File: src/rtl/mem_port_arbiter.sv
// Arbiter sharing one fixed-latency single-port memory between the fetch (IF) and data (DM) ports.
// Define ARB_RR_EN to resolve simultaneous requests round-robin instead of fixed DM priority.
module mem_port_arbiter #(
    parameter int ADDR_W  = 32,
    parameter int DATA_W  = 32,
    parameter int MEM_LAT = 2
) (
    input  logic              clk,
    input  logic              reset_in,
    input  logic              if_req_in,
    input  logic [ADDR_W-1:0] if_addr_in,
    output logic              if_gnt_out,
    output logic              if_valid_out,
    output logic [DATA_W-1:0] if_rdata_out,
    input  logic              dm_req_in,
    input  logic              dm_we_in,
    input  logic [ADDR_W-1:0] dm_addr_in,
    input  logic [DATA_W-1:0] dm_wdata_in,
    output logic              dm_gnt_out,
    output logic              dm_valid_out,
    output logic [DATA_W-1:0] dm_rdata_out,
    output logic              mem_en_out,
    output logic              mem_we_out,
    output logic [ADDR_W-1:0] mem_addr_out,
    output logic [DATA_W-1:0] mem_wdata_out,
    input  logic [DATA_W-1:0] mem_rdata_in,
    output logic              stall_out,
    output logic              dbg_state_out
);

    typedef enum logic {
        ST_IDLE = 1'b0,
        ST_WAIT = 1'b1
    } state_e;

    localparam int            CW    = $clog2(MEM_LAT + 1);
    localparam logic [CW-1:0] LAT_C = CW'(MEM_LAT);
    localparam logic [CW-1:0] ONE_C = CW'(1);

    state_e            state_q, state_d;
    logic [CW-1:0]     cnt_q, cnt_d;
    logic              owner_q, owner_d;   // 0 = IF, 1 = DM
    logic              we_q, we_d;         // granted access is a store
    logic              if_valid_q, if_valid_d;
    logic              dm_valid_q, dm_valid_d;
    logic [DATA_W-1:0] if_rdata_q, if_rdata_d;
    logic [DATA_W-1:0] dm_rdata_q, dm_rdata_d;
    logic              pick_dm;

`ifdef ARB_RR_EN
    // Last winner of a contended grant: 0 = IF, 1 = DM.
    logic last_q, last_d;

    always_comb begin
        pick_dm = dm_req_in & (~if_req_in | ~last_q);
        last_d  = last_q;
        if (state_q == ST_IDLE && if_req_in && dm_req_in) begin
            last_d = pick_dm;
        end
    end

    always_ff @(posedge clk or negedge reset_in) begin
        if (!reset_in) begin
            last_q <= 1'b0;
        end else begin
            last_q <= last_d;
        end
    end
`else
    always_comb begin
        pick_dm = dm_req_in;
    end
`endif

    always_comb begin
        state_d       = state_q;
        cnt_d         = cnt_q;
        owner_d       = owner_q;
        we_d          = we_q;
        if_valid_d    = 1'b0;
        dm_valid_d    = 1'b0;
        if_rdata_d    = if_rdata_q;
        dm_rdata_d    = dm_rdata_q;
        if_gnt_out    = 1'b0;
        dm_gnt_out    = 1'b0;
        mem_en_out    = 1'b0;
        mem_we_out    = 1'b0;
        mem_addr_out  = '0;
        mem_wdata_out = '0;

        case (state_q)
            ST_IDLE: begin
                if (if_req_in || dm_req_in) begin
                    state_d    = ST_WAIT;
                    cnt_d      = LAT_C;
                    owner_d    = pick_dm;
                    mem_en_out = 1'b1;
                    if (pick_dm) begin
                        dm_gnt_out    = 1'b1;
                        mem_we_out    = dm_we_in;
                        mem_addr_out  = dm_addr_in;
                        mem_wdata_out = dm_wdata_in;
                        we_d          = dm_we_in;
                    end else begin
                        if_gnt_out    = 1'b1;
                        mem_addr_out  = if_addr_in;
                        we_d          = 1'b0;
                    end
                end
            end
            ST_WAIT: begin
                cnt_d = cnt_q - ONE_C;
                // Final wait cycle: memory data is valid now, capture it for the owner.
                if (cnt_q == ONE_C) begin
                    state_d = ST_IDLE;
                    if (owner_q) begin
                        dm_valid_d = 1'b1;
                        if (!we_q) begin
                            dm_rdata_d = mem_rdata_in;
                        end
                    end else begin
                        if_valid_d = 1'b1;
                        if_rdata_d = mem_rdata_in;
                    end
                end
            end
            default: begin
                state_d = ST_IDLE;
            end
        endcase
    end

    always_ff @(posedge clk or negedge reset_in) begin
        if (!reset_in) begin
            state_q    <= ST_IDLE;
            cnt_q      <= '0;
            owner_q    <= 1'b0;
            we_q       <= 1'b0;
            if_valid_q <= 1'b0;
            dm_valid_q <= 1'b0;
            if_rdata_q <= '0;
            dm_rdata_q <= '0;
        end else begin
            state_q    <= state_d;
            cnt_q      <= cnt_d;
            owner_q    <= owner_d;
            we_q       <= we_d;
            if_valid_q <= if_valid_d;
            dm_valid_q <= dm_valid_d;
            if_rdata_q <= if_rdata_d;
            dm_rdata_q <= dm_rdata_d;
        end
    end

    assign if_valid_out  = if_valid_q;
    assign dm_valid_out  = dm_valid_q;
    assign if_rdata_out  = if_rdata_q;
    assign dm_rdata_out  = dm_rdata_q;
    assign stall_out     = (state_q == ST_WAIT) | if_req_in | dm_req_in;
    assign dbg_state_out = (state_q == ST_WAIT);

endmodule

File: config.mk
export PLATFORM = ihp-sg13g2
export DESIGN_NAME = mem_port_arbiter
export DESIGN_NICKNAME = d
export VERILOG_FILES = /design/src/rtl/mem_port_arbiter.sv
export SDC_FILE = /design/constraint.sdc
export NUM_CORES = 1
export LEC_CHECK = 0
export BUFFER_PORTS_ARGS = -buffer_cell sg13g2_buf_2
export CAP_MARGIN = 10
export CORE_MARGIN = 20
export CORE_UTILIZATION = 43
export DETAILED_ROUTE_END_ITERATION = 8
export GPL_ROUTABILITY_DRIVEN = 0
export PLACE_DENSITY_LB_ADDON = 0.12
export SYNTH_ARGS = -nofsm -noshare
export SYNTH_HDL_FRONTEND = slang
export SYNTH_SLANG_ARGS = --single-unit
File: constraint.sdc
create_clock -name clk -period 1.6 [get_ports clk]
set_clock_uncertainty 0.1 [all_clocks]
set_input_delay 0.32 -clock clk [delete_from_list [all_inputs] [get_ports clk]]
set_output_delay 0.32 -clock clk [all_outputs]
set_load 0.03 [all_outputs]
==> impl_metrics.toml, run 1 <==
[outcome]
status = "finished, violations left"
violations = "fanout limit"

[logic_synthesis]
yosysTopAreaCellShare_pct = 57.6
synth_area_um2 = 6040
netlist_top_cells_count = "dfrbpq_1, and2_1, mux2_1, a21o_1, buf_1"
synth_most_common_cell = "dfrbpq_1"
synth_top_flop_cell = "dfrbpq_1"
syn_nets = 401
yosysWarnings = 1
synth_top_area_cell = "dfrbpq_1"
ys_top_cells_by_area = "dfrbpq_1, mux2_1, and2_1, a21o_1, buf_8"
ys_ff_latch = 71
ys_types = 17
syn_area_per_cell_um2 = 22.5
synthCells = 268
ys_seq_area_share_pct = 57.6

[detailed_routing]
top_layer_used = "Metal4"
wl_metal2_um = 9970
viasPerCell = 5.20
drtAntennaViolNets = 0
dr_total_vias = 3084
drt-total-wl_um = 18900
drc = 0
drtIter0Drc = 102
routed-wl-metal4_um = 68
wl_per_cell_um = 31.8
wl_metal3_um = 8840
dr.pass1.iters = 4

[layout]
layout.cells.non_filler = 593
fill_cells = 609
antenna_cells = 0
syn2layout_area_growth_pct = 56.0
multi_input_area_um2 = 2330
nets = 719
drive_above_1_share_pct = 54.1
register_area_um2 = 3480

[clock_tree]
cts_root_buf = "buf_4"
numCtsBuffers = 17
cts_tree = "built"
clk_pin_slew_ns = 0.03
h-tree-depth = 4
cts_sinks = 71
clockBufferDepth = 2
holdBufCountCts = 0
clock_latency_ns = 0.32

[die]
initial_core_util_pct = 45.1
die_w_um = 159
num_rows = 30
dieArea_um2 = 25100
die_height_um = 159
ios = 269
core_um2 = 13400
nWellTaps = 0

[sta]
hold_viol_final = 0
relSlewSlack_pct = 89.1
drv_fanout = 1
timing.final.crit_share_pct = 95.6
final-setup-viol-count = 0
layout_min_cycle_time_ns = 1.53
fmax_mhz = 654
finalMaxSlewViolations = 0
tightest_slew_ns = 0.273

[global_routing]
grt_pass1_wl_um = 27100
grt_pass1_vias = 3433
antenna_found_initial = 0
grt_max_degree = 17
grt.overflow.total = 0
grtUsageTotal_pct = 9.86

[worst_hold_path]
hold_depth = 2
hp-class = "input pin to flip-flop"

[power]
p_leak_nw = 337
power_mw = 8.55
ir_worst_vdd_uv = 26600
power_density_nw_per_um2 = 907

[critical_path]
reg2reg_depth = 5
worstSetupStartpointType = "flip-flop"
worstPathArrival_ns = 1.11
worstSetupPathType = "flip-flop to primary output"
crit_path_end_kind = "primary output"
crit_fanout = 7
critical_path_required_ns = 1.18

[placed_design]
placed_cells = 562
numPortBuffers = 268
place_hpwl_um = 16100

[flow_run]
cap_violations = 0
-- power breakdown --
| group | internal (mW) | switching (mW) | total (mW) |
|---|---|---|---|
| combinational | 1.56 | 1.85 | 3.42 |
| clock | 0.768 | 0.468 | 1.24 |
| sequential | 3.61 | 0.287 | 3.90 |
| total | 5.94 | 2.61 | 8.55 |
-- layout by cell type, fill, tap and decap left out, drive strengths merged --
master	instances
o21ai	1
a21o	34
nand3b	1
nor2b	3
inv	14
nand2	1
buf	332
and2	65
mux2	64
nor2	2
dfrbpq	71
xnor2	1
nor3	3
a21oi	1
-- repair_timing --
item | 4_1_cts | 5_1_grt
resized for setup | 5 | 33
pin swaps | 0 | 3
setup buffers | 2 | 3
endpoints found under the setup margin | 55 | 47
-- path summary, 6_finish.rpt --
check | from | slack [ns] | to
max | dbg_state_out$_DFF_PN0_ | 0.07 | mem_addr_out[21]
max reg2reg | dbg_state_out$_DFF_PN0_ | 0.20 | dm_rdata_out[5]$_DFFE_PN0P_
min reg2reg | if_rdata_out[20]$_DFFE_PN0P_ | 0.22 | if_rdata_out[20]$_DFFE_PN0P_
min in group asynchronous | reset_in | 0.13 | dm_rdata_out[15]$_DFFE_PN0P_
min | mem_rdata_in[20] | 0.09 | if_rdata_out[20]$_DFFE_PN0P_
max in group asynchronous | reset_in | 0.87 | dm_rdata_out[1]$_DFFE_PN0P_
-- area by class of cell --
type	instances	area share (%)
clock buffers	17	4.16
clock inverters	9	0.520
inverters	5	0.289
multi-input cells	176	24.7
flip-flops and latches	71	36.9
repair buffers	315	33.4
-- critical path, cell delays in order (launching register included) --
cell	delay, ns
dfrbpq_2	0.22
nor2b_2	0.10
buf_8	0.11
buf_4	0.10
and2_1	0.09
a21o_1	0.09
buf_8	0.09
-- state kept, by name, indices dropped and copies added (netlist names) --
| signal | cells |
|---|---|
| we_q | 1 |
| dbg_state_out | 1 |
| owner_q | 1 |
| dm_rdata_out | 32 |
| if_rdata_out | 32 |
| dm_valid_out | 1 |
| if_valid_out | 1 |
| cnt_q | 2 |
-- layer usage --
layer | vias to the layer above | GRT usage (%)
Metal5 | - | 0
Metal4 | 0 | 0
Metal3 | 20 | 16.7
Metal2 | 1450 | 23.4
Metal1 | 1614 | -
-- cell families after synthesis --
family / count (synthesis) / synth area share, %
XOR/XNOR: 1 / 0.240
flip-flops: 71 / 57.6
AO/OA/AOI/OAI: 36 / 7.45
buffers and inverters: 21 / 3.99
AND/OR/NAND/NOR: 75 / 11.5
multiplexers: 64 / 19.2
-- metrics by stage --
step	worst slack, ns	hold WS [ns]	utilization (%)	instance area [um^2]	setup TNS, ns
2_1_floorplan	0.147	0.202	-	6040	0
3_3_place_gp	0.0984	0.207	65.3	8740	0
3_5_place_dp	0.0433	0.209	65.3	8740	0
4_1_cts	0.00143	0.0793	68.8	9210	0
5_1_grt	-0.00842	0.0701	70.4	9420	-0.0184
6_report	0.0700	0.0938	70.4	9420	0
No activity file was read; power rests on OpenSTA's default activity.
==> run 2: changes to the inputs <==
--- a/config.mk
+++ b/config.mk
@@ -11,7 +11,7 @@
 export CORE_UTILIZATION = 43
 export DETAILED_ROUTE_END_ITERATION = 8
 export GPL_ROUTABILITY_DRIVEN = 0
-export PLACE_DENSITY_LB_ADDON = 0.12
+export PLACE_DENSITY = 0.82
 export SYNTH_ARGS = -nofsm -noshare
 export SYNTH_HDL_FRONTEND = slang
 export SYNTH_SLANG_ARGS = --single-unit
==> run 2 against run 1 <==
Against the previous run: the run still ends with fanout limit unresolved; clock power barely moved; count of clock-buffer cells in the layout did not move; final cell count decreased by 0.34%; sequential power hardly changed; routed wire length decreased by 0.95%; critical path type unchanged; largest cell class unchanged; highest routed layer unchanged.
==> impl_metrics.toml, run 2 (synthesis results as in run 1) <==
[critical_path]
worstSetupStartpointType = "flip-flop"
crit_fanout = 8
critical_path_required_ns = 1.18
crit_path_end_kind = "primary output"
rrSetupSlack_ns = 0.23
worstSetupPathType = "flip-flop to primary output"
worstPathArrival_ns = 1.11

[placed_design]
pre_cts_slack_ns = 0.0311
dpl_cell_area_um2 = 8710
numPortBuffers = 268
place_hpwl_um = 16100

[sta]
finalMaxSlewViolations = 0
final-setup-viol-count = 0
hold_viol_final = 0
tns_ns = 0
drv_fanout = 1
fmax_mhz = 654
layout_min_cycle_time_ns = 1.53
timing.final.crit_share_pct = 95.5
fin_ws_ns = 0.0715
tightest_slew_ns = 0.276
relSlewSlack_pct = 89.0

[layout]
final_cell_mix = "buf_2, dfrbpq_1, and2_1"
final_common_cell = "buf_2"
final_area_um2 = 9220
nets = 717
drive_above_1_share_pct = 52.5
syn2layout_area_growth_pct = 52.6
antenna_cells = 0

[clock_tree]
cts_sinks = 71
h-tree-depth = 4
clock_latency_ns = 0.32
numCtsBuffers = 17
cts_root_buf = "buf_4"
clk_pin_slew_ns = 0.03
cts_tree = "built"
clockBufferDepth = 2

[detailed_routing]
wl_per_cell_um = 31.6
viasPerCell = 5.18
drtAntennaViolNets = 0
drtIter0Drc = 127
dr.pass1.iters = 4
drc = 0
drt-total-wl_um = 18700
dr_total_vias = 3059

[global_routing]
grtUsageTotal_pct = 9.80
grt_pass1_vias = 3310
antenna_found_initial = 0
grt.overflow.total = 0
grt_max_degree = 17
grt_pass1_wl_um = 27000

[power]
pwr-share-clk_pct = 14.8
p_sw_share_pct = 31.1
netSwitchingPower_mw = 2.65
p_comb_share_pct = 39.3
seqPwrFrac_pct = 45.9
power_density_nw_per_um2 = 924
p_leak_nw = 347
ir_worst_vdd_uv = 15400
p_int_mw = 5.87
power_mw = 8.52

[die]
dieArea_um2 = 25100
initial_core_util_pct = 45.1
nWellTaps = 0
num_rows = 30
ios = 269
core_um2 = 13400
die_height_um = 159
die_w_um = 159

[worst_hold_path]
hp-class = "input pin to flip-flop"

[outcome]
violations = "fanout limit"
status = "finished, violations left"

[flow_run]
cap_violations = 0
-- run 2: cell count changes in the layout (fill, tap and decap cells not counted), sizes merged --
cell | previous run | this run
buf | 332 | 330
-- run 2: per-stage QoR --
step                instances  hold WS [ns]  utilization [%]
CTS                       589        0.0825             68.5
finish                    591        0.0902             68.9
detailed placement        562         0.210             65.1
floorplan                 268         0.202                -
global route              591        0.0685             68.9
global placement          562         0.207             65.1
-- run 2: final timing paths --
path / cells after the start / endpoint / startpoint
setup / recovery: 6 / mem_addr_out[23] / dbg_state_out$_DFF_PN0_
hold / removal: 2 / if_rdata_out[24]$_DFFE_PN0P_ / mem_rdata_in[24]
setup reg to reg: 4 / dm_rdata_out[16]$_DFFE_PN0P_ / dbg_state_out$_DFF_PN0_
hold reg to reg: 1 / if_rdata_out[29]$_DFFE_PN0P_ / if_rdata_out[29]$_DFFE_PN0P_
max in group asynchronous: 3 / dm_rdata_out[8]$_DFFE_PN0P_ / reset_in
min in group asynchronous: 2 / dm_rdata_out[1]$_DFFE_PN0P_ / reset_in
-- run 2: cell type report --
type,instances,area [um^2]
Clock inverter,9,49.0
Inverter,5,27.2
Clock buffer,17,392
Multi-Input combinational cell,176,2330
Sequential cell,71,3480
Fill cell,605,4170
Timing Repair Buffer,313,2950
-- run 2: worst max-delay path, stage by stage (launching register included) --
cell	delay, ns
dfrbpq_2	0.21
nor2b_2	0.08
buf_8	0.10
buf_4	0.10
and2_1	0.09
a21o_1	0.07
buf_2	0.12
-- run 2: power groups by stage --
stage | Sequential, mW | Combinational [mW] | Clock (mW)
final | 3.91 | 3.35 | 1.26
after CTS | 3.91 | 3.36 | 1.27
after floorplan | 4.62 | 1.31 | 0
after detailed placement | 3.93 | 3.34 | 0
after global routing | 3.98 | 3.53 | 1.34
after global placement | 3.90 | 3.29 | 0
-- run 2: timing repair --
item / CTS / global route
cloned: 0 / 0
gates resized for setup: 2 / 7
endpoints found under the setup margin: 63 / 28
hold buffers: 0 / 0
pin swaps: 0 / 2
setup buffers: 1 / 2
-- run 2: layer usage --
layer	track usage, %	routed length, um	up-vias
Metal5	0	0	-
Metal4	0	182	0
Metal3	16.8	9090	31
Metal2	23.1	9430	1419
Metal1	-	-	1609
==> run 3: changes to the inputs <==
--- a/config.mk
+++ b/config.mk
@@ -8,10 +8,10 @@
 export BUFFER_PORTS_ARGS = -buffer_cell sg13g2_buf_2
 export CAP_MARGIN = 10
 export CORE_MARGIN = 20
-export CORE_UTILIZATION = 43
+export CORE_UTILIZATION = 39
 export DETAILED_ROUTE_END_ITERATION = 8
 export GPL_ROUTABILITY_DRIVEN = 0
-export PLACE_DENSITY = 0.82
+export PLACE_DENSITY = 0.79
 export SYNTH_ARGS = -nofsm -noshare
 export SYNTH_HDL_FRONTEND = slang
 export SYNTH_SLANG_ARGS = --single-unit
==> constraint.sdc (replaced) <==
create_clock -name clk -period 1.4 [get_ports clk]
set_clock_uncertainty 0.1 [all_clocks]
set_input_delay 0.28 -clock clk [delete_from_list [all_inputs] [get_ports clk]]
set_output_delay 0.28 -clock clk [all_outputs]
set_load 0.03 [all_outputs]
==> run 3 against run 2 <==
Against the previous run: the run ends with fanout limit, setup timing unresolved; clock power rose by 14%; final cell count rose by 2.0%; global-route usage up 0.62 points; worst setup slack got worse by 0.24 ns; die area up 7.6%; sequential share of layout area down 3.3 points; sequential power increased by 14%; routed wire length is 15% higher; register-to-register slack got worse by 0.15 ns; hold slack worse by 0.043 ns.
==> impl_metrics.toml, run 3 (synthesis results as in run 1) <==
[sta]
drv_fanout = 1
hold_slack_ns = 0.0476
tightest_slew_ns = 0.228
tns_ns = -5.58
final-setup-viol-count = 62
grt_setup_unrepaired = "true"
layout_min_cycle_time_ns = 1.57
fmax_mhz = 639
fin_ws_ns = -0.165
relSlewSlack_pct = 90.9
timing.final.crit_share_pct = 112
hold_viol_final = 0
finalMaxSlewViolations = 0

[detailed_routing]
drtAntennaViolNets = 0
wl_metal3_um = 10200
dr_total_vias = 3297
dr.pass1.iters = 4
drtIter0Drc = 219
drt-total-wl_um = 21400
wl_per_cell_um = 35.6
wl_metal2_um = 10400
drc = 0
routed-wl-metal4_um = 833
viasPerCell = 5.47

[critical_path]
worstSetupPathType = "flip-flop to primary output"
worstPathArrival_ns = 1.19
crit_family = "buffers and inverters"
worstSetupStartpointType = "flip-flop"
rrSetupSlack_ns = 0.08
r2r_start = "dbg_state_out$_DFF_PN0_"
cpMaxStageDelayCell = "dfrbpq_2"
path_buf_inv = 3
crit_fanout = 7
max_stage_delay_ns = 0.20
cpMostUsedCell = "buf_8"
critical_path_required_ns = 1.02
reg2reg_depth = 7
crit_path_end_kind = "primary output"
cp.depth = 6
cp_cell_sequence = "nor2b_2 > buf_8 > buf_8 > and2_1 > a21o_1 > buf_8"
r2r-end = "if_rdata_out[18]$_DFFE_PN0P_"
worstSetupStartpoint = "dbg_state_out$_DFF_PN0_"
cp-endpoint = "mem_addr_out[2]"

[layout]
final_area_um2 = 10100
drive_above_1_share_pct = 54.6
layout.cells.non_filler = 603
fin_util_pct = 67.5
antenna_cells = 0
nets = 729
syn2layout_area_growth_pct = 67.3
final_cell_mix = "buf_2, buf_8, dfrbpq_1"
final_common_cell = "buf_2"

[global_routing]
grt.overflow.total = 0
grt_max_degree = 17
grt_pass1_wl_um = 29800
grt_pass1_vias = 3573
grtUsageTotal_pct = 10.4
antenna_found_initial = 0

[placed_design]
dpl_cell_area_um2 = 8720
pre_cts_slack_ns = -0.0502
placed_cells = 568
numPortBuffers = 268
place_hpwl_um = 16100

[outcome]
violations = "fanout limit, setup timing"
status = "finished, violations left"

[die]
dieArea_um2 = 27000
num_rows = 32
core_um2 = 15000
ios = 269
die_w_um = 164
initial_core_util_pct = 40.3
nWellTaps = 0
die_height_um = 164

[clock_tree]
cts_tree = "built"
h-tree-depth = 4
clockBufferDepth = 2
cts_sinks = 71
clk_pin_slew_ns = 0.03
cts_root_buf = "buf_4"
numCtsBuffers = 17
holdBufCountCts = 0
clock_latency_ns = 0.33

[power]
power_mw = 10.3
power_density_nw_per_um2 = 1010
p_leak_nw = 423
ir_worst_vdd_uv = 16400

[flow_run]
cap_violations = 0

[worst_hold_path]
hp-class = "input pin to flip-flop"
[run 3: cell count changes in the layout (fill, tap and decap cells not counted)]
cell,before,now
buf_1,25,23
buf_8,25,70
and2_1,65,61
buf_4,5,11
and2_2,0,4
nor3_2,2,3
buf_2,275,236
buf_16,0,2
nor3_1,1,0
[run 3: cell type report]
cell class / instances / area (um^2)
Clock inverter: 9 / 49.0
Timing Repair Buffer: 325 / 3820
Multi-Input combinational cell: 176 / 2340
Inverter: 5 / 27.2
Clock buffer: 17 / 392
Fill cell: 660 / 4870
Sequential cell: 71 / 3480
[run 3: how the worst min path moves through the flow]
stage | slack, ns | cells past startpoint | end | start
after floorplan | 0.20 | 2 | dm_valid_out$_DFF_PN0_ | owner_q$_DFFE_PN0P_
after global routing | 0.03 | 2 | if_rdata_out[16]$_DFFE_PN0P_ | mem_rdata_in[16]
final | 0.05 | 2 | if_rdata_out[21]$_DFFE_PN0P_ | mem_rdata_in[21]
after CTS | 0.03 | 2 | if_rdata_out[13]$_DFFE_PN0P_ | mem_rdata_in[13]
after detailed placement | 0.21 | 1 | dm_rdata_out[23]$_DFFE_PN0P_ | dm_rdata_out[23]$_DFFE_PN0P_
after global placement | 0.21 | 1 | dm_rdata_out[13]$_DFFE_PN0P_ | dm_rdata_out[13]$_DFFE_PN0P_
[run 3: report_power, final]
group | internal (mW) | switching (mW)
Sequential | 4.12 | 0.335
Combinational | 2.10 | 2.25
Clock | 0.879 | 0.564
[run 3: what timing repair did]
action	in CTS	in global routing
endpoints found under the setup margin	67	109
gates resized for setup	99	22
setup buffers	5	4
pin swaps	25	13
[run 3: worst register-to-register path: cells and delay by family (launching register included)]
kind	cells	stage delay, ns
muxes	1	0.21
buffers and inverters	4	0.51
DFF	1	0.20
and+or+nand+nor	2	0.18
[run 3: routing by layer]
| metal | GRT usage (%) | part of all wire, % |
|---|---|---|
| Metal2 | 24.5 | 49 |
| Metal5 | 0 | 0 |
| Metal3 | 17.4 | 47 |
| Metal4 | 0.613 | 3.9 |
